--- src/rtl/rggen_axi4lite_responder.sv ---
// AXI4-Lite responder that forwards one transaction at a time onto the rggen register bus
// and returns the register block's status/read data as the B or R response.
module rggen_axi4lite_responder #(
   parameter int WRITE_FIRST = 1,
   parameter int ADDR_WIDTH  = 16,
   parameter int DATA_WIDTH  = 32
) (
   input  logic                      i_clk,
   input  logic                      i_rst_n,
   input  logic                      axi_awvalid_i,
   output logic                      axi_awready_o,
   input  logic [ADDR_WIDTH-1:0]     axi_awaddr_i,
   input  logic [2:0]                axi_awprot_i,
   input  logic                      axi_wvalid_i,
   output logic                      axi_wready_o,
   input  logic [DATA_WIDTH-1:0]     axi_wdata_i,
   input  logic [DATA_WIDTH/8-1:0]   axi_wstrb_i,
   output logic                      axi_bvalid_o,
   input  logic                      axi_bready_i,
   output logic [1:0]                axi_bresp_o,
   input  logic                      axi_arvalid_i,
   output logic                      axi_arready_o,
   input  logic [ADDR_WIDTH-1:0]     axi_araddr_i,
   input  logic [2:0]                axi_arprot_i,
   output logic                      axi_rvalid_o,
   input  logic                      axi_rready_i,
   output logic [DATA_WIDTH-1:0]     axi_rdata_o,
   output logic [1:0]                axi_rresp_o,
   output logic                      bus_valid_o,
   output logic [ADDR_WIDTH-1:0]     bus_address_o,
   output logic                      bus_write_o,
   output logic [DATA_WIDTH-1:0]     bus_write_data_o,
   output logic [DATA_WIDTH/8-1:0]   bus_strobe_o,
   input  logic                      bus_ready_i,
   input  logic [1:0]                bus_status_i,
   input  logic [DATA_WIDTH-1:0]     bus_read_data_i
);
   localparam int STRB_WIDTH = DATA_WIDTH / 8;

   typedef enum logic [1:0] {
      ST_IDLE       = 2'd0,
      ST_BUS_ACCESS = 2'd1,
      ST_RESPONSE   = 2'd2
   } state_e;

   state_e                 state_q, state_d;
   logic [ADDR_WIDTH-1:0]  addr_q, addr_d;
   logic                   write_q, write_d;
   logic [DATA_WIDTH-1:0]  wdata_q, wdata_d;
   logic [STRB_WIDTH-1:0]  strobe_q, strobe_d;
   logic [1:0]             status_q, status_d;
   logic [DATA_WIDTH-1:0]  rdata_q, rdata_d;
   logic                   write_req_s;
   logic                   read_req_s;
   logic                   accept_write_s;
   logic                   accept_read_s;
   logic                   resp_done_s;
   logic                   unused_prot_s;

   // Protection attributes carry no meaning for the register block.
   assign unused_prot_s = ^{axi_awprot_i, axi_arprot_i};

   // A write needs AW and W together; ties are broken by WRITE_FIRST, gated off during reset.
   always_comb begin
      write_req_s    = axi_awvalid_i & axi_wvalid_i;
      read_req_s     = axi_arvalid_i;
      accept_write_s = 1'b0;
      accept_read_s  = 1'b0;
      if (i_rst_n && (state_q == ST_IDLE)) begin
         if (WRITE_FIRST != 0) begin
            accept_write_s = write_req_s;
            accept_read_s  = read_req_s & ~write_req_s;
         end else begin
            accept_read_s  = read_req_s;
            accept_write_s = write_req_s & ~read_req_s;
         end
      end else begin
         accept_write_s = 1'b0;
         accept_read_s  = 1'b0;
      end
      resp_done_s = (state_q == ST_RESPONSE) &&
                    (write_q ? axi_bready_i : axi_rready_i);
   end

   always_comb begin
      state_d = state_q;
      case (state_q)
         ST_IDLE: begin
            if (accept_write_s || accept_read_s) state_d = ST_BUS_ACCESS;
            else                                 state_d = ST_IDLE;
         end
         ST_BUS_ACCESS: begin
            if (bus_ready_i) state_d = ST_RESPONSE;
            else             state_d = ST_BUS_ACCESS;
         end
         ST_RESPONSE: begin
            if (resp_done_s) state_d = ST_IDLE;
            else             state_d = ST_RESPONSE;
         end
         default: state_d = ST_IDLE;
      endcase
   end

   // Reads present all-ones strobe and zero write data so the register bus sees a clean request.
   always_comb begin
      addr_d   = addr_q;
      write_d  = write_q;
      wdata_d  = wdata_q;
      strobe_d = strobe_q;
      status_d = status_q;
      rdata_d  = rdata_q;
      if (accept_write_s) begin
         addr_d   = axi_awaddr_i;
         write_d  = 1'b1;
         wdata_d  = axi_wdata_i;
         strobe_d = axi_wstrb_i;
      end else if (accept_read_s) begin
         addr_d   = axi_araddr_i;
         write_d  = 1'b0;
         wdata_d  = {DATA_WIDTH{1'b0}};
         strobe_d = {STRB_WIDTH{1'b1}};
      end else begin
         addr_d   = addr_q;
         write_d  = write_q;
      end
      if ((state_q == ST_BUS_ACCESS) && bus_ready_i) begin
         status_d = bus_status_i;
         rdata_d  = bus_read_data_i;
      end else begin
         status_d = status_q;
         rdata_d  = rdata_q;
      end
   end

   always_ff @(posedge i_clk) begin
      if (!i_rst_n) begin
         state_q  <= ST_IDLE;
         addr_q   <= {ADDR_WIDTH{1'b0}};
         write_q  <= 1'b0;
         wdata_q  <= {DATA_WIDTH{1'b0}};
         strobe_q <= {STRB_WIDTH{1'b0}};
         status_q <= 2'd0;
         rdata_q  <= {DATA_WIDTH{1'b0}};
      end else begin
         state_q  <= state_d;
         addr_q   <= addr_d;
         write_q  <= write_d;
         wdata_q  <= wdata_d;
         strobe_q <= strobe_d;
         status_q <= status_d;
         rdata_q  <= rdata_d;
      end
   end

   always_comb begin
      axi_awready_o    = accept_write_s;
      axi_wready_o     = accept_write_s;
      axi_arready_o    = accept_read_s;
      axi_bvalid_o     = (state_q == ST_RESPONSE) &&  write_q;
      axi_rvalid_o     = (state_q == ST_RESPONSE) && !write_q;
      axi_bresp_o      = status_q;
      axi_rresp_o      = status_q;
      axi_rdata_o      = rdata_q;
      bus_valid_o      = (state_q == ST_BUS_ACCESS);
      bus_address_o    = addr_q;
      bus_write_o      = write_q;
      bus_write_data_o = wdata_q;
      bus_strobe_o     = strobe_q;
   end

endmodule
--- config.mk ---
export PLATFORM = asap7
export DESIGN_NAME = rggen_axi4lite_responder
export DESIGN_NICKNAME = d
export VERILOG_FILES = /design/src/rtl/rggen_axi4lite_responder.sv
export SDC_FILE = /design/constraint.sdc
export NUM_CORES = 1
export LEC_CHECK = 0
export BUFFER_PORTS_ARGS = -buffer_cell BUFx2_ASAP7_75t_R
export CAP_MARGIN = 20
export CORE_MARGIN = 0.75
export CORE_UTILIZATION = 36
export CORNER = BC
export DETAILED_ROUTE_END_ITERATION = 6
export GPL_TIMING_DRIVEN = 0
export PLACE_DENSITY = 0.66
export SYNTH_ARGS = -nofsm -noshare
export SYNTH_HDL_FRONTEND = slang
export SYNTH_SLANG_ARGS = --single-unit
--- constraint.sdc ---
# times in ps, capacitances in fF
create_clock -name i_clk -period 160 [get_ports i_clk]
set_input_delay 24 -clock i_clk [delete_from_list [all_inputs] [get_ports i_clk]]
set_output_delay 24 -clock i_clk [all_outputs]
set_load 0.5 [all_outputs]
Yosys cells after proc, flatten, opt, wreduce, memory -nomap -nowiden
Cells that the tools add are included.
{ "word_totals": {"mem_count": 0, "mem_bits_rw": 0, "latchBits": 0, "elab_cells": 36, "register_bits": 89, "inputBits": 116, "rom_bits": 0, "output_inout_bits": 95} }
{ "classes": {"n_lt_le_gt_ge": 0, "n_eq_ne": 2, "add_sub_neg": 0, "n_div": 0, "n_shift": 0, "muxes": 15, "bitwise_logic": 3, "reduce_logical": 9, "n_mul": 0} }
{ "op_table": {"columns": ["cell", "n"], "rows": [
  ["two-way mux 32 bit", 2],
  ["two-way mux 16 bit", 2],
  ["two-way mux 4 bit", 2],
  ["two-way mux 1 bit", 6],
  ["one-hot mux 2 bit (3 select lines)", 1],
  ["logical AND 1 bit", 5],
  ["two-way mux 2 bit", 2],
  ["AND 1 bit", 2],
  ["equality test 2 x 1 -> 1 bit (second input constant)", 1],
  ["equality test 2 bit (second input constant)", 1],
  ["zero test 2 bit", 1],
  ["nonzero test 2 bit", 1],
  ["zero test 1 bit", 1],
  ["logical OR 1 bit", 1],
  ["NOT 1 bit", 1]
]} }

Longest topological paths before layout
Gate-level depths: netlist of run 1.
{ "depth": {"ltp_word": 7, "depth_mapped": 8, "mapped_depth_nobuf": 5} }

Worst setup path after synthesis of run 1
No wires, ideal clock.
{ "synth_path": {"kind": "register -> register", "start": "reg state_q[0]", "end": "reg addr_q[10], in the netlist bus_address_o[10]", "t_required_ps": 144.8, "path_buffers": 2, "synth_period_minus_slack_ps": 173.5, "arrival_time_ps": 158.3, "stages_incl_launch_ff": 8, "setup_time_ps": 15.2, "setup_slack_ps": -13.5, "path_cell_list": "DFFHQNx1 -> BUFx4f -> NAND3x2 -> OR2x6 -> INVx4 -> BUFx4f -> OAI22x1 -> OA211x2"} }
{ "synth_via": {"elab_chain_len": 4, "word_cells_on_any_way": 6, "classes_between": "mux: 3; reduce/logical: 3"} }
{ "synth_lines": {"columns": ["item", "line_no", "source"], "rows": [
  ["from (decl)", "46", "state_e state_q, state_d;"],
  ["from (signal assigned)", "145", "state_q <= state_d;"],
  ["zero test 2 bit (*)", "69", "if (i_rst_n && (state_q == ST_IDLE)) begin"],
  ["logical AND 1 bit (*)", "69", null],
  ["two-way mux 1 bit", "69", null],
  ["two-way mux 16 bit / nonzero test 2 bit (equally long branches)", null, null],
  ["to (signal assigned)", "138", "addr_q <= {ADDR_WIDTH{1'b0}};"],
  ["to (signal assigned)", "146", "addr_q <= addr_d;"],
  ["to (decl)", "47", "logic [ADDR_WIDTH-1:0] addr_q, addr_d;"]
]} }
Every way passes the cells marked *; elsewhere a longest branch is shown, timed or not.
A chain may end at the register's enable or synchronous reset.

Worst setup path after layout of run 1
{ "layout_path": {"start": "reg state_q[1]", "end": "out axi_bvalid_o"} }
{ "layout_via": {"elab_chain_len": 2} }
{ "layout_lines": {"columns": ["item", "line_no", "source"], "rows": [
  ["equality test 2 bit", "159", "axi_bvalid_o = (state_q == ST_RESPONSE) && write_q;"],
  ["logical AND 1 bit", "159", null],
  ["to (decl)", "18", "output logic axi_bvalid_o,"]
]} }
Every way passes these cells.

==> results by group, run 1 <==
STA
  – Max_slew headroom: 84.3%
  – WHS: about 2.2 ps
  – Actual slew at the worst max-slew pin: 50.2 ps
  – Min setup slack post-route: -44.2 ps
  – Final hold violation count: 0
  – Final Critical Period: 204 ps
  – Maximum clock rate: ~4.9 GHz
  – Final worst-path cycle share: 128%
  – Final setup vio count: between 60 and 70
  – Worst Skew: 2.61 ps
  – Setup TNS: -776 ps
  – RSZ-0062 raised after global routing: true
  – Max-slew violation count: 0

Placed design
  – Inst Count DP: 806
  – Routability cong.: between 0.5 and 0.6
  – DP HPWL: 1270 um
  – I/O Buffers: about 200

Die
  – Core area: roughly 180 sq um
  – Die area: around 220 sq um
  – Die Wd: about 15 um
  – Initial Utilization: 36.2%
  – Ports: between 200 and 250
  – Row count: 49
  – Die height: 14.8 um

Route
  – ANT nets after route: 0
  – DRT iter0 DRCs: 94
  – Initial DRT Pass Iterations: 3
  – WL M3: just under 800 um
  – Vias per inst: between 6 and 7
  – M4 routed WL: ~160 um
  – M2 WL: 617 um
  – Routed via count: between 5000 and 6000
  – Routed Wire Length: 1680 um
  – Average wire per standard cell: 1.86 um
  – DRC Markers: 0

CTS
  – Worst-Skew Late Latency: between 40 and 50 ps
  – CTS root buf: BUFx4
  – Num CTS Buffers: 9
  – Clk buf depth: 2
  – CTS tree: built
  – Reg clk slew, reported paths: 22 ps
  – Clk sink count: just under 90
  – H-tree Lvls: 3

Final layout
  – Fillers: around 900
  – Register area: around 26 sq um
  – Layout Nets: 915
  – Diodes inserted: 0
  – Synthesis-to-finish area growth: 45.9%
  – Multi-input logic area: about 29 sq um
  – Final Instance Count excl. Fillers: between 900 and 1000
  – Fraction of layout cells with a size suffix above 1: between 50% and 60%

Critical path
  – Slowest CP cell: DFFHQNx1
  – Reg2reg start: state_q[0]
  – Crit-path max cell delay: between 40 and 50 ps
  – Most frequent CP cell: BUFx6f
  – Startpoint Class: flip-flop
  – CP endpoint kind: output pin
  – Worst-path cell chain: BUFx6f -> BUFx6f -> INVx3 -> BUFx6f -> BUFx12f -> AND3x1 -> BUFx3
  – Critical path data arrival time: about 180 ps
  – Crit path kind: flip-flop to output pin
  – Setup crit start: state_q[1]
  – Critical Path RT: about 140 ps
  – Worst-path fanout max: 5

Logic synthesis
  – Netlist cell types: 24
  – Ys Warns: 1
  – Avg Cell Area, Syn: 0.126 sq um
  – Syn_nets: between 600 and 700
  – Cells after Synth: 506
  – Syn Std Cell Area: ~64 sq um
  – Count of state elements after synthesis: approximately 90
  – Register area share after synthesis: between 40 and 50%

Power and ir drop
  – PwrDens: 22400 nW/um^2
  – Leak: slightly above 60 nW
  – Peak supply drop: around 0.007 V
  – Final Power: 2.08 mW

Flow run
  – Max cap viols: 0

Status
  – Violated checks: setup timing
  – Status: finished with violations

GRT
  – Vias in the first global route: around 5800
  – Largest net degree at the start of global routing: 16
  – Total global routing overflow: 0
  – First-pass GRT wire length: 2640 um
  – Total track usage: 9.49%

Hold path
  – Hold path startpoint: axi_wdata_i[22]
  – Hold Crit Class: input pin to flip-flop
## power breakdown
part | internal, mW | total (mW) | switching (mW)
clock network | 0.365 | 0.681 | 0.316
registers | 0.898 | 0.914 | 0.0156
logic | 0.267 | 0.489 | 0.222
total | 1.53 | 2.08 | 0.553
## placed cells by master, fill, tap and decap left out, types with 2 or more instances in the layout
master / synthesis / final
AO21x1: 53 / 53
BUFx24: 0 / 2
OAI22x1: 16 / 16
DFFHQNx1: 89 / 89
AND3x2: 0 / 2
BUFx3: 7 / 18
AOI21x1: 32 / 32
NAND2x1: 25 / 24
BUFx4f: 2 / 6
INVx6: 0 / 2
INVx1: 109 / 107
AND3x1: 6 / 4
BUFx12f: 2 / 11
NAND2x2: 10 / 11
BUFx4: 0 / 9
BUFx2: 40 / 284
OR4x1: 34 / 34
BUFx6f: 0 / 15
AND4x1: 2 / 2
INVx3: 0 / 2
INVx5: 0 / 2
OA211x2: 54 / 54
NAND3x1: 16 / 16
## path summary, 6_finish.rpt
kind / endpoint / slack (ps) / cells past startpoint
setup reg to reg: bus_address_o[7] / -20 / 9
setup / recovery: axi_bvalid_o / -44 / 7
hold / removal: bus_write_data_o[22] / 2 / 4
hold reg to reg: bus_write_data_o[4] / 46 / 2
## layout make-up
type	count	share of cell area, %
clock buffers	13	2.26
repair buffers	283	23.9
well taps	98	3.08
clock inverters	3	0.314
flip-flops and latches	89	27.9
multi-input cells	256	30.9
plain buffers	50	6.26
inverters	110	5.35
## timing repair
item	CTS	global route
cloned	2	0
endpoints found under the setup margin	89	88
hold buffers	58	4
setup buffers	18	3
resized for setup	69	13
pin swaps	6	12
hold endpoints to repair	36	4
## state kept, by name, indices dropped and copies added, names as in the netlist
signal            flops
axi_bresp_o           2
axi_rdata_o          32
bus_write_o           1
bus_strobe_o          4
state_q               2
bus_write_data_o     32
bus_address_o        16
## synth_stat cells
master | instances | area share [%]
OA21x2 | 1 | 0.16
OR2x6 | 1 | 0.27
NAND3x1 | 16 | 4.0
DFFHQNx1 | 89 | 41
AO22x1 | 1 | 0.21
OR3x1 | 1 | 0.14
NAND2x1 | 25 | 3.4
AND2x2 | 2 | 0.27
OAI22x1 | 16 | 3.7
BUFx2 | 40 | 4.6
BUFx4f | 2 | 0.37
INVx4 | 1 | 0.14
BUFx12f | 2 | 0.82
INVx1 | 109 | 7.5
BUFx3 | 7 | 0.96
AO21x1 | 53 | 7.3
OA31x2 | 1 | 0.34
AND3x1 | 6 | 0.82
OA211x2 | 54 | 9.9
AOI21x1 | 32 | 5.9
NAND2x2 | 10 | 2.3
OR4x1 | 34 | 5.4
NAND3x2 | 1 | 0.46
AND4x1 | 2 | 0.32
## critical path, delay by kind of cell, from the launching register on
family	cells	cell delay, ps
buffers and inverters	6	72
DFF	1	40
and+or+nand+nor	1	18
## per-layer routing
metal / share of wire, % / track usage (%)
M2: 37 / 19.7
M3: 47 / 19.3
M4: 9.5 / 3.04
M5: 6.7 / 4.33
M6: 0 / 0
M7: 0 / 0
## cell families (layout without fill, tap and decap cells)
family / count (synthesis) / after routing / synth area share (%)
AOI/OAI and AO/OA: 158 / 158 / 27.4
and+or+nand+nor: 98 / 98 / 17.5
buffers and inverters: 161 / 459 / 14.4
DFF: 89 / 89 / 40.8
## stage by stage
| stage | util (%) | area, sq um | setup slack, ps |
|---|---|---|---|
| floorplan | - | 64.0 | -10.7 |
| finish | 52.9 | 92.9 | -44.2 |
| detailed placement | 46.4 | 81.6 | -32.6 |
| CTS | 52.8 | 92.7 | -50.3 |
| global placement | 46.4 | 81.6 | -32.8 |
| global route | 52.9 | 92.9 | -51.1 |
Note: power is estimated with default switching activity, not from simulation.
==> run 2: changes to the inputs <==
- CORE_UTILIZATION: 36 -> 28
- PLACE_DENSITY: 0.66 -> 0.54
==> results by group, run 2 (synthesis gave the netlist of run 1 again) <==
Status
  – Status: finished with violations
  – Violated checks: setup timing

Power and ir drop
  – Peak supply drop: between 0.004 and 0.005 V
  – Leak: 61.8 nW
  – PwrDens: between 20000 and 25000 nW/um^2

Route
  – Initial DRT Pass Iterations: 3
  – DRT iter0 DRCs: 84
  – Routed Wire Length: roughly 1800 um
  – Routed via count: between 5000 and 6000
  – DRC Markers: 0
  – ANT nets after route: 0
  – Vias per inst: approximately 6.1
  – Average wire per standard cell: approximately 1.9 um

Final layout
  – Fillers: roughly 1200
  – Layout Nets: between 900 and 1000
  – Synthesis-to-finish area growth: 47.4%
  – Final Instance Count excl. Fillers: 917
  – Post-layout util: a little over two fifths
  – Most frequent cells in the layout: BUFx2, INVx1, DFFHQNx1
  – Diodes inserted: 0
  – Fraction of layout cells with a size suffix above 1: 53.0%
  – Most common cell after layout, fill and taps aside: BUFx2

Placed design
  – DP HPWL: between 1000 and 1500 um
  – Pre-CTS setup slack: -35.7 ps
  – Inst Count DP: about 820
  – Routability cong.: 0.561
  – I/O Buffers: between 200 and 250

Critical path
  – Crit path max-delay family: buffers and inverters
  – Startpoint Class: flip-flop
  – Setup crit start: state_q[1]
  – Critical Path RT: between 100 and 150 ps
  – Slowest CP cell: DFFHQNx1
  – Reg2reg start: state_q[1]
  – Bufs and invs on worst path: 6
  – R2R Path End: bus_address_o[5]
  – Cell count of the worst reg-to-reg path: 9
  – Crit path kind: flip-flop to output pin
  – Most frequent CP cell: BUFx6f
  – Crit-path max cell delay: ~40 ps
  – Worst reg-to-reg setup slack: -26 ps
  – WP depth: 7
  – CP endpoint kind: output pin
  – Critical path data arrival time: between 150 and 200 ps
  – Worst-path fanout max: 6
  – Worst-path cell chain: BUFx6f -> BUFx6f -> INVx4 -> BUFx6f -> BUFx12f -> AND3x1 -> BUFx3
  – End of the critical path: axi_rvalid_o

Die
  – Initial Utilization: 28.5%
  – Die area: about 270 sq um
  – Row count: 55
  – Ports: roughly 210
  – Core area: between 200 and 250 sq um
  – Die height: about 17 um
  – Die Wd: about 17 um

STA
  – Final hold violation count: 0
  – RSZ-0062 raised after global routing: true
  – Maximum clock rate: around 4.8 GHz
  – Final setup vio count: 63
  – Max_slew headroom: a little over four fifths
  – Actual slew at the worst max-slew pin: 49.9 ps
  – Min setup slack post-route: -46.7 ps
  – Final Critical Period: just over 200 ps
  – WHS: between 2 and 2.5 ps
  – Worst Skew: roughly 2.7 ps
  – Max-slew violation count: 0
  – Final worst-path cycle share: 129%

CTS
  – Clk buf depth: 2
  – Num CTS Buffers: 9
  – CTS root buf: BUFx4
  – Worst-Skew Late Latency: between 40 and 50 ps
  – Reg clk slew, reported paths: roughly 21 ps
  – H-tree Lvls: 3
  – CTS tree: built
  – Clk sink count: 89

Flow run
  – Max cap viols: 0

GRT
  – Total global routing overflow: 0
  – Largest net degree at the start of global routing: 16
  – Total track usage: a little under 8%
  – Vias in the first global route: 5724
  – First-pass GRT wire length: ~2800 um

Hold path
  – Hold Crit Class: input pin to flip-flop
run 2: changes by cell type in the layout (fill, tap and decap cells not counted), sizes merged:
cell	previous run	this run
BUF	346	348
CKINVDC	0	1
run 2: power breakdown:
group          internal, mW  leakage [nW]  switching, mW  total (mW)
combinational         0.274          45.7          0.225       0.499
clock                 0.265          1.59          0.313       0.579
sequential            0.898          14.6         0.0158       0.914
total                  1.44          61.8          0.554        1.99
run 2: worst min-delay path by stage:
stage	startpoint	to	cells after the start
floorplan	axi_wdata_i[10]	bus_write_data_o[10]	2
global placement	axi_wdata_i[11]	bus_write_data_o[11]	3
detailed placement	axi_wdata_i[10]	bus_write_data_o[10]	3
CTS	axi_wdata_i[15]	bus_write_data_o[15]	4
global route	axi_wdata_i[14]	bus_write_data_o[14]	4
finish	axi_wdata_i[25]	bus_write_data_o[25]	4
run 2: worst reg2reg max path: cells and delay by family (launching register included):
| family | cells | stage delay (ps) |
|---|---|---|
| flops | 1 | 41 |
| simple gates | 2 | 31 |
| buf+inv | 5 | 74 |
| compound gates | 2 | 33 |
run 2: layer usage:
layer	global-route usage [%]	routed length, um
M7	0	0
M6	0	0
M5	3.30	107
M4	3.40	169
M2	16.5	686
M3	15.1	819
run 2: final cells by class:
cell class	instances	area [sq um]	share of cell area (%)
Buffer	49	5.98	6.37
Clock buffer	12	1.59	1.69
Clock inverter	4	0.569	0.606
Inverter	110	4.96	5.28
Multi-Input combinational cell	256	28.7	30.6
Sequential cell	89	26.0	27.6
Tap cell	110	3.21	3.42
Timing Repair Buffer	287	22.9	24.4
run 2: what timing repair did:
action,4_1_cts,5_1_grt
setup buffers,14,6
pin swaps,8,15
gates cloned,2,1
gates resized for setup,67,21
hold buffers,60,5
setup endpoints to repair,88,93
endpoints found under the hold margin,36,5
run 2: through the flow:
stage,total power [mW],cell area (sq um),TNS (ps)
final,1.99,93.9,-836
after global routing,2.06,93.9,-1199
after CTS,2.00,92.7,-912
after detailed placement,1.36,82.0,-1302
after global placement,1.36,82.0,-1317
after floorplan,1.21,64.0,-288
==> run 3: changes to the inputs <==
- CORE_MARGIN: 0.75 -> 2
- SETUP_SLACK_MARGIN: default -> 15.0
==> results by group, run 3 (synthesis gave the netlist of run 1 again) <==
Status
  – Status: finished with violations
  – Violated checks: setup timing

Route
  – WL M3: around 940 um
  – DRT iter0 DRCs: 88
  – Routed Wire Length: about 2100 um
  – Initial DRT Pass Iterations: 4
  – M4 routed WL: 233 um
  – ANT nets after route: 0
  – Vias per inst: between 6 and 7
  – Routed via count: 5808
  – M2 WL: ~770 um
  – Average wire per standard cell: between 2 and 2.5 um
  – DRC Markers: 0

Final layout
  – Synthesis-to-finish area growth: 55.6%
  – Fraction of layout cells with a size suffix above 1: ~56%
  – Diodes inserted: 0
  – Most common cell after layout, fill and taps aside: BUFx2
  – Layout Nets: 948
  – Most frequent cells in the layout: BUFx2, INVx1, DFFHQNx1

STA
  – Maximum clock rate: 4.79 GHz
  – WHS: between 2 and 3 ps
  – Final setup vio count: between 90 and 100
  – RSZ-0062 raised after global routing: true
  – Worst Skew: about 3.1 ps
  – Final worst-path cycle share: 130%
  – Max-slew violation count: 0
  – Min setup slack post-route: -48.7 ps
  – Final Critical Period: 209 ps
  – Final hold violation count: 0
  – Max_slew headroom: about 84%
  – Actual slew at the worst max-slew pin: about 50 ps

Flow run
  – Max cap viols: 0

Die
  – Row count: 55
  – Die height: ~19 um
  – Core area: between 200 and 250 sq um
  – Die Wd: 19.1 um
  – Die area: roughly 360 sq um
  – Initial Utilization: 28.6%
  – Ports: between 200 and 250

Critical path
  – Critical path data arrival time: 185 ps
  – CP endpoint kind: output pin
  – Crit path kind: flip-flop to output pin
  – Worst-path fanout max: 5
  – Startpoint Class: flip-flop
  – Critical Path RT: 136 ps

Placed design
  – I/O Buffers: a little over 200
  – Routability cong.: around 0.55
  – DP HPWL: ~1600 um

GRT
  – GR peak layer: M2
  – Largest net degree at the start of global routing: 17
  – Vias in the first global route: approximately 5700
  – M4 Use GR: between 3 and 4%
  – First-pass GRT wire length: 3110 um
  – Total track usage: between 6 and 7%
  – Total global routing overflow: 0
  – M3 Track Usage GR: 12.7%
  – M2 Track Usage GR: 13.1%

Hold path
  – Hold Crit Class: input pin to flip-flop

Power and ir drop
  – Leak: a little under 70 nW
  – Final Power: 2.07 mW
  – Peak supply drop: 0.00614 V
  – PwrDens: between 20000 and 25000 nW/um^2

CTS
  – CTS root buf: BUFx4
  – Reg clk slew, reported paths: between 20 and 25 ps
  – Clk buf depth: 2
  – CTS tree: built
  – Num CTS Buffers: 9
  – Clk sink count: between 80 and 90
  – H-tree Lvls: 3
  – Worst-Skew Late Latency: ~50 ps
[run 3: cell count changes in the layout (fill, tap and decap cells not counted), moves of 2 or more]
cell     previous run  this run
NAND2x1            24        20
BUFx12f            15        21
BUFx4f              6         4
BUFx2             285       278
BUFx6f             16        29
NAND2x2            11        15
INVx5               1         3
AND3x2              2         0
INVx1             107       104
AND3x4              0         3
INVx2               0         3
BUFx3              16        34
[run 3: layer usage]
layer  vias up  part of all wire [%]
M4         137                    11
M3         372                    44
M5           0                   9.2
M7           -                     0
M6           0                     0
M1        2339                     -
M2        2960                    36
[run 3: final timing paths]
| kind | start | end | slack (ps) | cells after the start |
|---|---|---|---|---|
| setup / recovery | state_q[1] | axi_arready_o | -49 | 6 |
| hold / removal | axi_araddr_i[11] | bus_address_o[11] | 3 | 4 |
| setup reg to reg | state_q[1] | bus_write_data_o[7] | -24 | 10 |
| hold reg to reg | bus_write_data_o[7] | bus_write_data_o[7] | 46 | 2 |
[run 3: power by group]
group          total [mW]  internal, mW  leakage, nW  switching, mW
logic               0.558         0.316         52.2          0.242
registers           0.914         0.898         14.6         0.0158
clock network       0.595         0.260         1.65          0.335
[run 3: what timing repair did]
action | 4_1_cts | 5_1_grt
gates resized for setup | 58 | 64
pin swaps | 15 | 22
gates cloned | 3 | 8
endpoints found under the setup margin | 92 | 98
setup buffers | 18 | 17
hold buffers | 68 | 0
hold endpoints to repair | 36 | 0
[run 3: critical path, stage by stage, from the launching register on]
cell	delay, ps
DFFHQNx1	41
BUFx6f	16
AND3x4	21
BUFx6f	13
BUFx12f	11
AND3x1	18
BUFx3	13
[run 3: area by class of cell]
class,count,area [sq um]
clock inverters,5,0.744
inverters,110,5.02
clock buffers,11,1.47
repair buffers,315,26.8
well taps,110,3.21
flip-flops and latches,89,26.0
multi-input cells,257,29.4
fillers,1121,124
plain buffers,50,6.52
[run 3: metrics by stage]
step                      utilization [%]  setup TNS (ps)  cells  worst slack, ps  cell area (sq um)
after detailed placement             37.1           -1152    818            -37.5               82.6
after global routing                 44.5           -2051    947            -56.4               99.1
after global placement               37.1           -1099    818            -36.0               82.6
after floorplan                         -            -297    506            -10.7               64.7
after CTS                            42.2           -1181    922            -52.5               94.0
final                                44.5           -1603    947            -48.7               99.1
